### src/rtl/scoreboard_ctrl.sv
// Two-team score controller: four async buttons are synchronized,
// edge-detected, queued and round-robin arbitrated into one saturating
// score update unit.
//
// Ports:
//   clk_i, rst_n_i                 clock, async active-low reset
//   a_up_i, a_dn_i, b_up_i, b_dn_i raw asynchronous buttons
//   clear_i                        sync clear of scores and queue
//   score_a_o, score_b_o           registered scores, 0..MAX
//   upd_valid_o, upd_src_o, sat_o  per-grant update report
module scoreboard_ctrl #(
    parameter int BW  = 7,
    parameter int MAX = 99
) (
    input  logic          clk_i,
    input  logic          rst_n_i,
    input  logic          a_up_i,
    input  logic          a_dn_i,
    input  logic          b_up_i,
    input  logic          b_dn_i,
    input  logic          clear_i,
    output logic [BW-1:0] score_a_o,
    output logic [BW-1:0] score_b_o,
    output logic          upd_valid_o,
    output logic [1:0]    upd_src_o,
    output logic          sat_o
);

    localparam logic [BW-1:0] MAX_V = BW'(MAX);

    logic [3:0]    raw;
    logic [3:0]    s1;
    logic [3:0]    s2;
    logic [3:0]    hist;
    logic [3:0]    edge_w;
    logic [3:0]    pending;
    logic [3:0]    pending_nxt;
    logic [3:0]    gnt_mask;
    logic [1:0]    ptr;
    logic [1:0]    cand;
    logic [1:0]    gnt_idx;
    logic          gnt_v;
    logic [BW-1:0] cur;
    logic [BW-1:0] nxt_score;
    logic          sat_c;

    // Bit order matches upd_src_o encoding.
    assign raw = {b_dn_i, b_up_i, a_dn_i, a_up_i};

    // Front end keeps running through clear_i.
    always_ff @(posedge clk_i or negedge rst_n_i) begin
        if (!rst_n_i) begin
            s1   <= '0;
            s2   <= '0;
            hist <= '0;
        end else begin
            s1   <= raw;
            s2   <= s1;
            hist <= s2;
        end
    end

    assign edge_w = s2 & ~hist;

    // Scan offsets high to low so the nearest set bit from ptr wins.
    always_comb begin
        gnt_v   = 1'b0;
        gnt_idx = ptr;
        cand    = ptr;
        for (int i = 3; i >= 0; i--) begin
            cand = ptr + 2'(i);
            if (pending[cand]) begin
                gnt_v   = 1'b1;
                gnt_idx = cand;
            end
        end
    end

    always_comb begin
        cur       = gnt_idx[1] ? score_b_o : score_a_o;
        nxt_score = cur;
        sat_c     = 1'b0;
        if (gnt_idx[0]) begin
            if (cur == '0) sat_c = 1'b1;
            else           nxt_score = cur - 1'b1;
        end else begin
            if (cur >= MAX_V) sat_c = 1'b1;
            else              nxt_score = cur + 1'b1;
        end
    end

    // A new edge re-sets a bit cleared by its own grant.
    assign gnt_mask    = gnt_v ? (4'b0001 << gnt_idx) : 4'b0000;
    assign pending_nxt = (pending & ~gnt_mask) | edge_w;

    always_ff @(posedge clk_i or negedge rst_n_i) begin
        if (!rst_n_i) begin
            pending     <= '0;
            ptr         <= '0;
            score_a_o   <= '0;
            score_b_o   <= '0;
            upd_valid_o <= 1'b0;
            upd_src_o   <= '0;
            sat_o       <= 1'b0;
        end else if (clear_i) begin
            pending     <= '0;
            ptr         <= '0;
            score_a_o   <= '0;
            score_b_o   <= '0;
            upd_valid_o <= 1'b0;
            sat_o       <= 1'b0;
        end else begin
            pending     <= pending_nxt;
            upd_valid_o <= gnt_v;
            sat_o       <= gnt_v & sat_c;
            if (gnt_v) begin
                ptr       <= gnt_idx + 2'd1;
                upd_src_o <= gnt_idx;
                if (gnt_idx[1]) score_b_o <= nxt_score;
                else            score_a_o <= nxt_score;
            end
        end
    end

endmodule

### config.mk
export PLATFORM = ihp-sg13g2
export DESIGN_NAME = scoreboard_ctrl
export DESIGN_NICKNAME = d
export VERILOG_FILES = /design/src/rtl/scoreboard_ctrl.sv
export SDC_FILE = /design/constraint.sdc
export NUM_CORES = 1
export LEC_CHECK = 0
export BUFFER_PORTS_ARGS = -buffer_cell sg13g2_buf_2
export CAP_MARGIN = 10
export CORE_MARGIN = 20
export CORE_UTILIZATION = 47
export CTS_CLUSTER_SIZE = 6
export DETAILED_ROUTE_END_ITERATION = 8
export GPL_TIMING_DRIVEN = 0
export HOLD_SLACK_MARGIN = 0.12
export PLACE_DENSITY = 0.75
export SLEW_MARGIN = 30
export SYNTH_ARGS = -nofsm -noshare
export SYNTH_HDL_FRONTEND = slang
export SYNTH_SLANG_ARGS = --single-unit
export TNS_END_PERCENT = 5
### constraint.sdc
create_clock -name clk_i -period 2.25 [get_ports clk_i]
set_input_delay 0 -clock clk_i [delete_from_list [all_inputs] [get_ports clk_i]]
set_output_delay 0 -clock clk_i [all_outputs]
set_load 0.1 [all_outputs]
==> metrics.yaml, run 1 <==
power_and_ir_drop:
  power.leakage_nw: 235
  total_power_mw: 1.99
  power_density_nw_per_um2: 444
  ir_drop_v: 0.00354
critical_path:
  crit_family: "buffers and inverters"
  cp_num_buf_inv: 6
  crit_chain: "buf_8, buf_1, inv_1, o21ai_1, a21o_1, and2_1, buf_2, buf_4, buf_1, nor2_1, a22oi_1, nand2_1"
  cp.required_ns: 2.36
  r2r_start: "ptr[1]"
  crit_type: "flip-flop to flip-flop"
  worst_setup_path_start_kind: "flip-flop"
  cp.arrival_ns: 1.87
  cpPeakStageDelay_ns: 0.20
  cpMostUsedCell: "buf_1"
  path_max_fanout: 8
  critPathCaptureType: "flip-flop"
  cp_slowest_cell: "buf_1"
  crit_start: "ptr[1]"
grt:
  antenna_found_initial: 0
  grt_usage: 0.0632
  grt_pass1_wl_mm: 12.3
  grt_overflow_total: 0
  grt_max_degree: 9
  grt_pass1_vias: 2029
clocking:
  path_clk_slew_ns: 0.04
  cts_tree: "built"
  cts_resized: 0
  cts_made_buffers: 9
  cts_sinks: 36
  clkLatencyLatePin_ns: 0.23
  cts-root-buf: "buf_4"
  htreeDepth: 3
  cts_setup_buffers: 0
  clk_path_buf_depth: 2
placement:
  io_buffers: 24
  place_hpwl_mm: 5.97
  place.gp.congestion: 0.491
  dp.cells: 292
drt:
  wl_metal4_um: 316
  firstDrtPassIters: 4
  ant_nets: 0
  drtIter0Drc: 121
  wl_mm: 7.75
  num_vias: 2033
  viasPerCell: 6.54
  wl_metal3_mm: 3.45
  wl_metal2_mm: 3.96
  wl_per_cell_um: 24.9
  drc: 0
worst_hold_path:
  holdCritStartpoint: "s1[2]"
  hp-class: "flip-flop to flip-flop"
sta:
  slew_headroom: 0.867
  hold_viol: 0
  final.period_utilization: 0.784
  fin_tns_setup_ns: 0
  grt_setup_unrepaired: "false"
  worstMarginPinSlew_ns: 0.333
  drv_fanout: 0
  fmax_mhz: 567
  period_needed_ns: 1.76
  final_max_slew_viol_count: 0
  finClkSkew_ns: 0.00638
  setup_violations: 0
cells_and_area:
  stdcell_count: 311
  final_common_cell: "dfrbpq_1"
  drive_gt1_frac: 0.141
  final_cell_mix: "36 x dfrbpq_1, 28 x buf_2, 26 x nor2_1, 23 x o21ai_1, 23 x nand2_1"
  multi_input_area_um2: 1940
  seq_area_um2: 1760
  nets: 316
  diodes: 0
  syn_to_final_growth_pct: 14.8
  nFillCells: 445
logic_synthesis:
  syn_nets: 260
  syn_inst: 253
  netlist_area_um2: 3900
  synth_top_flop_cell: "dfrbpq_1"
  synth.yosys.seq_area_share: 0.452
  synth-seq-cells: 36
  avgSynthCellArea_um2: 15.4
  ys_types: 34
  yosys_warnings: 1
floorplan:
  initial_core_util: 0.494
  die-area_um2: 17200
  ios: 25
  num_rows: 23
  die_w_um: 131
  core_um2: 7890
  die_y_um: 131
  n_tap_cell: 0
run_status:
  status: "finished clean"
job:
  cap_violations: 0
==> Yosys cell counts (3+ instances only) <==
cell type,count,share of area
a21oi_1,22,0.051
xnor2_1,5,0.019
nand2_1,23,0.043
nand3_1,7,0.016
dfrbpq_1,36,0.45
a22oi_1,4,0.011
nand2b_1,11,0.026
nor3_1,13,0.030
o21ai_1,23,0.054
and2_1,5,0.012
or2_1,5,0.012
a21o_1,5,0.016
inv_1,13,0.018
nor4_1,3,0.0084
nor2_1,26,0.048
buf_2,4,0.0093
or3_1,3,0.0098
mux2_1,6,0.028
buf_1,5,0.0093
nand3b_1,3,0.0098
a221oi_1,6,0.022
nor2b_1,5,0.012
nand4_1,5,0.014
xor2_1,3,0.011
==> area by class of cell <==
class / count / area share
clock inverters: 4 / 0.00486
flip-flops and latches: 36 / 0.394
multi-input cells: 192 / 0.433
plain buffers: 12 / 0.0280
inverters: 13 / 0.0158
repair buffers: 45 / 0.0949
clock buffers: 9 / 0.0292
==> power by group <==
group / switching, mW / internal, mW
combinational: 0.453 / 0.236
sequential: 0.0447 / 0.949
clock: 0.151 / 0.152
total: 0.649 / 1.34
==> through the flow <==
| step | instance area, µm² | hold WS, ns | worst slack [ns] | utilization |
|---|---|---|---|---|
| 6_report | 4480 | 0.197 | 0.487 | 0.568 |
| 3_5_place_dp | 4230 | 0.0911 | 0.495 | 0.536 |
| 4_1_cts | 4480 | 0.200 | 0.487 | 0.568 |
| 5_1_grt | 4480 | 0.203 | 0.337 | 0.568 |
| 2_1_floorplan | 3900 | 0.0322 | 0.689 | - |
| 3_3_place_gp | 4120 | 0.0909 | 0.833 | 0.522 |
==> sequential cells by signal, indices dropped and copies added, names as in the netlist <==
signal,flops
s1,4
s2,4
score_b_o,7
upd_valid_o,1
score_a_o,7
ptr,2
sat_o,1
hist,4
pending,4
upd_src_o,2
==> cell families after synthesis <==
logic type                share of synthesized area
AOI/OAI and AO/OA                             0.154
and+or+nand+nor                               0.261
buffers and inverters                        0.0503
xor gates and xnor gates                     0.0298
muxes                                        0.0526
DFF                                           0.452
==> repair_timing <==
| item | 4_1_cts | 5_1_grt |
|---|---|---|
| endpoints found under the setup margin | 0 | 0 |
| hold buffers | 6 | 0 |
| endpoints found under the hold margin | 16 | 0 |
==> path summary, 6_finish.rpt <==
path	endpoint	slack, ns	depth (start not counted)
worst max-delay path	score_a_o[3]	0.49	12
worst min-delay path	s2[2]	0.20	0
worst max register to register	score_a_o[3]	0.49	12
worst min register to register	s2[2]	0.20	0
max in group asynchronous	s2[0]	0.91	6
min in group asynchronous	s2[3]	0.48	3
==> layer usage <==
layer | vias up | share of wire | track usage
Metal1 | 1037 | - | -
Metal2 | 936 | 0.51 | 0.160
Metal3 | 58 | 0.44 | 0.0998
Metal4 | 2 | 0.041 | 0.000817
Metal5 | - | 0.0032 | 0
(Power assumes the default switching activity.)
==> run 2, diff against run 1 <==
ABC_AREA = 1   (was default)
PLACE_DENSITY = 0.76   (was 0.75)
clock period = 1.8 ns   (was 2.25 ns; I/O delays follow)
==> run 2 against run 1 <==
Against the previous run: the flow now finishes with violations (negative setup slack); routed wire length grew 2.3%; clock-buffer cell count is the same; clock power grew 26%; largest cell class is now registers; critical path type unchanged.
==> metrics.yaml, run 2 <==
cells_and_area:
  final_common_cell: "nand2_1"
  final_cell_mix: "71 x nand2_1, 44 x buf_1, 34 x dfrbpq_1, 30 x nand2_2, 30 x buf_2"
  nets: 359  # +14%
  diodes: 0  # unchanged
  stdcell_count: 354  # +14%
  syn_to_final_growth_pct: 31.1
  top_regs: "score_a_o x7, score_b_o x7"
  drive_gt1_frac: 0.254  # +0.113
sta:
  drv_fanout: 0  # unchanged
  fmax_mhz: 534  # -5.8%
  worstMarginPinSlew_ns: 0.371  # +0.0375 ns
  grt_setup_unrepaired: "true"
  final.period_utilization: 1.04  # +0.257
  period_needed_ns: 1.87  # +0.109 ns
  setup_ws_ns: -0.0724  # -0.559 ns
  hold_viol: 0  # unchanged
  slew_headroom: 0.852  # -0.0149
  setup_violations: 15  # +15
  final_max_slew_viol_count: 0  # unchanged
  finClkSkew_ns: 0.00564  # -0.000748 ns
clocking:
  cts_sinks: 36  # unchanged
  clk_path_buf_depth: 2  # unchanged
  cts-root-buf: "buf_4"
  path_clk_slew_ns: 0.04  # about the same
  cts_tree: "built"
  clkLatencyLatePin_ns: 0.23  # about the same
  htreeDepth: 3  # unchanged
  cts_made_buffers: 9  # unchanged
drt:
  wl_mm: 7.93  # +2.3%
  num_vias: 2025  # -0.39%
  firstDrtPassIters: 4  # unchanged
  wl_metal4_um: 689  # +120%
  wl_metal2_mm: 4.00  # +1.0%
  ant_nets: 0  # unchanged
  drc: 0  # unchanged
  wl_per_cell_um: 22.4  # -10%
  drtIter0Drc: 168  # +39%
  viasPerCell: 5.72  # -12%
  wl_metal3_mm: 3.24  # -6.1%
logic_synthesis:
  synth_top_area_frac: 0.496  # +0.0433
  yosys_warnings: 1  # unchanged
  synthTopCellsByCount: "87 x nand2_1, 36 x dfrbpq_1, 28 x nand3_1"
  netlist_area_um2: 3560  # -8.7%
  synth-seq-cells: 36  # unchanged
  yosys-top-cells-area: "dfrbpq_1 50%, nand2_1 18%, nand3_1 7.1%"
  avgSynthCellArea_um2: 14.1  # -8.7%
  synth.yosys.seq_area_share: 0.496  # +0.0433
  synth_top_flop_cell: "dfrbpq_1"
  ys_types: 19  # -44%
  synth_most_common_cell: "nand2_1"
  syn_nets: 260  # unchanged
  syn_inst: 253  # unchanged
  yosys.area.top_type: "dfrbpq_1"
critical_path:
  cp.required_ns: 1.92  # -0.44 ns
  cp.arrival_ns: 1.99  # +0.12 ns
  critPathCaptureType: "flip-flop"
  r2r.worst_path.cells: 21  # +9
  worst_setup_path_start_kind: "flip-flop"
  r2r_start: "ptr[0]"
  crit_type: "flip-flop to flip-flop"
  worst_r2r_endpoint: "score_a_o[5]"
  path_max_fanout: 8  # unchanged
  reg2reg_slack_ns: -0.07  # -0.56 ns
power_and_ir_drop:
  seq_power_share: 0.312  # -0.188
  power_density_nw_per_um2: 997  # +120%
  netSwitchingFraction: 0.452  # +0.125
  intPower_mw: 2.55  # +91%
  p_switching_mw: 2.10  # +220%
  pwr-share-comb: 0.606  # +0.259
  ir_drop_v: 0.0352  # +890%
  power.leakage_nw: 191  # -19%
  pwr-share-clk: 0.082  # -0.071
floorplan:
  core_um2: 7190  # -8.9%
  n_tap_cell: 0  # unchanged
  num_rows: 22  # -4.3%
  die_w_um: 127  # -3.1%
  ios: 25  # unchanged
  die_y_um: 127  # -3.1%
  die-area_um2: 16100  # -6.1%
  initial_core_util: 0.495  # +0.000838
grt:
  grt_pass1_vias: 1813  # -11%
  grt_max_degree: 9  # unchanged
  grt_pass1_wl_mm: 11.5  # -6.2%
  grt_overflow_total: 0  # unchanged
  antenna_found_initial: 0  # unchanged
  grt_usage: 0.0659  # +0.00264
run_status:
  violations: "negative setup slack"
  status: "finished, violations left"
worst_hold_path:
  holdCritStartpoint: "s1[1]"
  min_to: "s2[1]"
  holdPathStages: 0  # unchanged
  hp-class: "flip-flop to flip-flop"
job:
  cap_violations: 0  # unchanged
placement:
  io_buffers: 24  # unchanged
  place.gp.congestion: 0.484  # -1.4%
  dp_worst_setup_slack_ns: -0.661  # -1.16 ns
  dp.cells: 288  # -1.4%
  place_hpwl_mm: 5.04  # -16%
-- run 2: cell types whose count changed in the layout (fill, tap and decap cells not counted), sizes merged, moves of 4 or more --
cell    previous run  this run
mux2               7         0
a22oi              4         0
a21oi             22        10
o21ai             23        12
nor2              27        23
nor3              13         0
and2               5         0
a221oi             6         0
buf               60        90
a21o               5         1
inv               17        25
or2                5         0
nand2             24       101
nand3              7        28
-- run 2: timing repair --
action,4_1_cts,5_1_grt
hold endpoints to repair,13,0
gates cloned,0,0
gates resized for setup,25,14
pin swaps,10,15
endpoints found under the setup margin,23,19
hold buffers,9,0
setup buffers,24,21
-- run 2: final cells by class --
type | count | area (µm²)
plain buffers | 2 | 38.1
inverters | 21 | 120
repair buffers | 88 | 869
multi-input cells | 194 | 1720
flip-flops and latches | 36 | 1770
clock inverters | 4 | 21.8
clock buffers | 9 | 131
fillers | 352 | 2520
-- run 2: critical path, cell delays in order (launching register included) --
cell and delay, ns:
dfrbpq_2 0.23, buf_1 0.09, nand2_1 0.06, nand2_2 0.05
nand2_2 0.05, nand2_1 0.04, nand2_1 0.07, nand2_2 0.07
buf_8 0.08, nand2_2 0.09, buf_8 0.11, buf_16 0.08
nand2_2 0.03, nand2_2 0.07, nor2_2 0.08, nand3_1 0.15
nand3_1 0.11, inv_1 0.07, nor2_2 0.07, nand2_2 0.07
nand2_1 0.05, nand2_2 0.04
-- run 2: logic make-up after synthesis --
kind of cell | share of synthesized area
XOR/XNOR | 0.0163
AND/OR/NAND/NOR | 0.384
flip-flops | 0.496
AO/OA/AOI/OAI | 0.0597
buffers and inverters | 0.0444
-- run 2: worst max path at each step --
stage                start           end  cells past startpoint
global placement    ptr[0]  score_b_o[5]                     16
detailed placement  ptr[0]  score_b_o[5]                     21
CTS                 ptr[0]  score_b_o[1]                     23
global route        ptr[0]  score_b_o[5]                     21
floorplan           ptr[0]  score_b_o[5]                     16
finish              ptr[0]  score_a_o[5]                     21
-- run 2: per-layer routing --
metal   up-vias  global-route usage  part of all wire
Metal1     1035                   -                 -
Metal5        -                   0                 0
Metal4        0                   0             0.087
Metal2      894               0.177              0.50
Metal3       96              0.0965              0.41
-- run 2: per-stage QoR --
stage	hold WS (ns)	TNS (ns)	area [µm²]	power, mW	utilization
global route	0.195	-2.63	4660	4.90	0.649
finish	0.192	-0.834	4660	4.65	0.649
detailed placement	0.0909	-9.95	3860	3.63	0.537
floorplan	0.0322	0	3560	3.13	-
CTS	0.192	-0.168	4460	4.34	0.620
global placement	0.0908	-3.47	3780	3.55	0.526
-- run 2: power groups by stage --
stage	Sequential, mW	Clock [mW]	Combinational (mW)
CTS	1.45	0.388	2.50
global placement	1.45	0	2.10
floorplan	1.95	0	1.18
global route	1.46	0.425	3.01
detailed placement	1.46	0	2.17
finish	1.45	0.382	2.82
==> run 3, diff against run 2 <==
SKIP_CTS_REPAIR_TIMING = 1   (was default)
==> run 3 against run 2 <==
Against the previous run: the run still ends with negative setup slack unresolved; register-to-register slack hardly changed; non-clock buffer count is 17 lower; global-route usage is 0.52 points lower; clock skew is 0.00096 ns lower; utilization is 2.2 points lower; total power is 3.2% lower; largest cell class unchanged.
==> metrics.yaml, run 3 (synthesis gave the netlist of run 2 again) <==
sta:
  grt_setup_unrepaired: "true"
  final_max_slew_viol_count: 0  # unchanged
  fin_tns_setup_ns: -0.791  # +0.0422 ns
  setup_ws_ns: -0.0801  # -0.00768 ns
  final.period_utilization: 1.04  # +0.00427
  slew_headroom: 0.842  # -0.0104
  hold_viol: 0  # unchanged
  period_needed_ns: 1.88  # +0.00768 ns
  worstMarginPinSlew_ns: 0.397  # +0.0260 ns
  fmax_mhz: 532  # -0.41%
  setup_violations: 14  # -1
  drv_fanout: 0  # unchanged
  finClkSkew_ns: 0.00468  # -0.000957 ns
drt:
  wl_mm: 7.56  # -4.6%
  viasPerCell: 5.73  # +0.12%
  num_vias: 1930  # -4.7%
  wl_per_cell_um: 22.4  # +0.21%
  firstDrtPassIters: 4  # unchanged
  drc: 0  # unchanged
  ant_nets: 0  # unchanged
  drtIter0Drc: 131  # -22%
run_status:
  violations: "negative setup slack"
  status: "finished, violations left"
critical_path:
  cpMostUsedCell: "nand2_2"
  cp.required_ns: 1.91  # about the same
  path_max_fanout: 6  # -2
  crit_type: "flip-flop to flip-flop"
  r2r_start: "ptr[0]"
  cp_slowest_cell: "dfrbpq_2"
  crit_start: "ptr[0]"
  cp.arrival_ns: 1.99  # about the same
  crit_chain: "buf_2, nand2_1, nand2_1, nand2_2, nor2b_2, nand2_2, buf_8, nand2_2, buf_8, buf_1, nand2_2, o21ai_1, nor2_2, nand4_1, buf_4, nor2_2, nor2_1, nand3_1, nand2_1"
  worst_setup_path_start_kind: "flip-flop"
  critPathCaptureType: "flip-flop"
  cpPeakStageDelay_ns: 0.23  # about the same
floorplan:
  core_um2: 7190  # unchanged
  initial_core_util: 0.495  # unchanged
  ios: 25  # unchanged
  n_tap_cell: 0  # unchanged
  die_y_um: 127  # unchanged
  num_rows: 22  # unchanged
  die_w_um: 127  # unchanged
  die-area_um2: 16100  # unchanged
clocking:
  clkLatencyLatePin_ns: 0.23  # about the same
  htreeDepth: 3  # unchanged
  path_clk_slew_ns: 0.04  # about the same
  cts_sinks: 36  # unchanged
  cts_made_buffers: 9  # unchanged
  cts-root-buf: "buf_4"
  clk_path_buf_depth: 2  # unchanged
  cts_tree: "built"
job:
  cap_violations: 0  # unchanged
power_and_ir_drop:
  ir_drop_v: 0.0334  # -5.2%
  power.leakage_nw: 195  # +1.7%
  power_density_nw_per_um2: 999  # +0.23%
cells_and_area:
  drive_gt1_frac: 0.261  # +0.00689
  fin_util: 0.627  # -0.0220
  final_cell_area_um2: 4510  # -3.4%
  nets: 342  # -4.7%
  final_common_cell: "nand2_1"
  final_cell_mix: "71 x nand2_1, 34 x dfrbpq_1, 30 x nand2_2, 30 x buf_2, 30 x buf_1"
  top_regs: "score_a_o x7, score_b_o x7"
  diodes: 0  # unchanged
  syn_to_final_growth_pct: 26.7
  stdcell_count: 337  # -4.8%
placement:
  place_area_um2: 3860  # unchanged
  place_hpwl_mm: 5.04  # unchanged
  place.gp.congestion: 0.484  # unchanged
  dp.cells: 288  # unchanged
  io_buffers: 24  # unchanged
  dp_worst_setup_slack_ns: -0.661  # unchanged
grt:
  grt_usage: 0.0607  # -0.00517
  grt_overflow_total: 0  # unchanged
  antenna_found_initial: 0  # unchanged
  grt_pass1_vias: 1684  # -7.1%
  grt_pass1_wl_mm: 10.5  # -8.3%
  grt_max_degree: 9  # unchanged
worst_hold_path:
  hp-class: "flip-flop to flip-flop"
  holdCritStartpoint: "s1[1]"
[run 3: cell count changes in the layout (fill, tap and decap cells not counted), sizes merged]
cell and delta:
buf -14, dlygate4sd3 -3
[run 3: layout make-up]
type                    count  area, µm²
inverters                  21        120
clock inverters             4       21.8
clock buffers               9        131
plain buffers               2       38.1
multi-input cells         194       1710
flip-flops and latches     36       1770
repair buffers             71        719
fillers                   385       2680
[run 3: worst paths after layout]
| kind | end | slack, ns | cells after the start |
|---|---|---|---|
| max | score_b_o[0] | -0.08 | 19 |
| min | s2[1] | 0.19 | 0 |
| max reg2reg | score_b_o[0] | -0.08 | 19 |
| min reg2reg | s2[1] | 0.19 | 0 |
| max in group asynchronous | s1[0] | 0.57 | 6 |
| min in group asynchronous | s2[3] | 0.43 | 3 |
[run 3: per-stage QoR]
step           hold WS [ns]  total power [mW]
2_1_floorplan        0.0322              3.13
3_3_place_gp         0.0908              3.55
3_5_place_dp         0.0909              3.63
4_1_cts              -0.144              4.01
5_1_grt               0.195              4.75
6_report              0.192              4.50
[run 3: power breakdown]
part	total (mW)	internal (mW)	switching (mW)
Sequential	1.44	1.35	0.0892
Clock	0.382	0.190	0.192
Combinational	2.68	0.922	1.76
Total	4.50	2.47	2.04
[run 3: layer usage]
layer / vias up / track usage / wire length (µm) / part of all wire
Metal5: - / 0 / 0 / 0
Metal4: 0 / 0 / 519 / 0.069
Metal3: 65 / 0.0918 / 3110 / 0.41
Metal2: 858 / 0.160 / 3930 / 0.52
Metal1: 1007 / - / - / -
[run 3: critical path: cells and delay by family (launching register included)]
kind                   cells  cell delay [ns]
AND/OR/NAND/NOR           13             0.94
buffers and inverters      5             0.50
flip-flops                 1             0.23
AO/OA/AOI/OAI              1             0.10
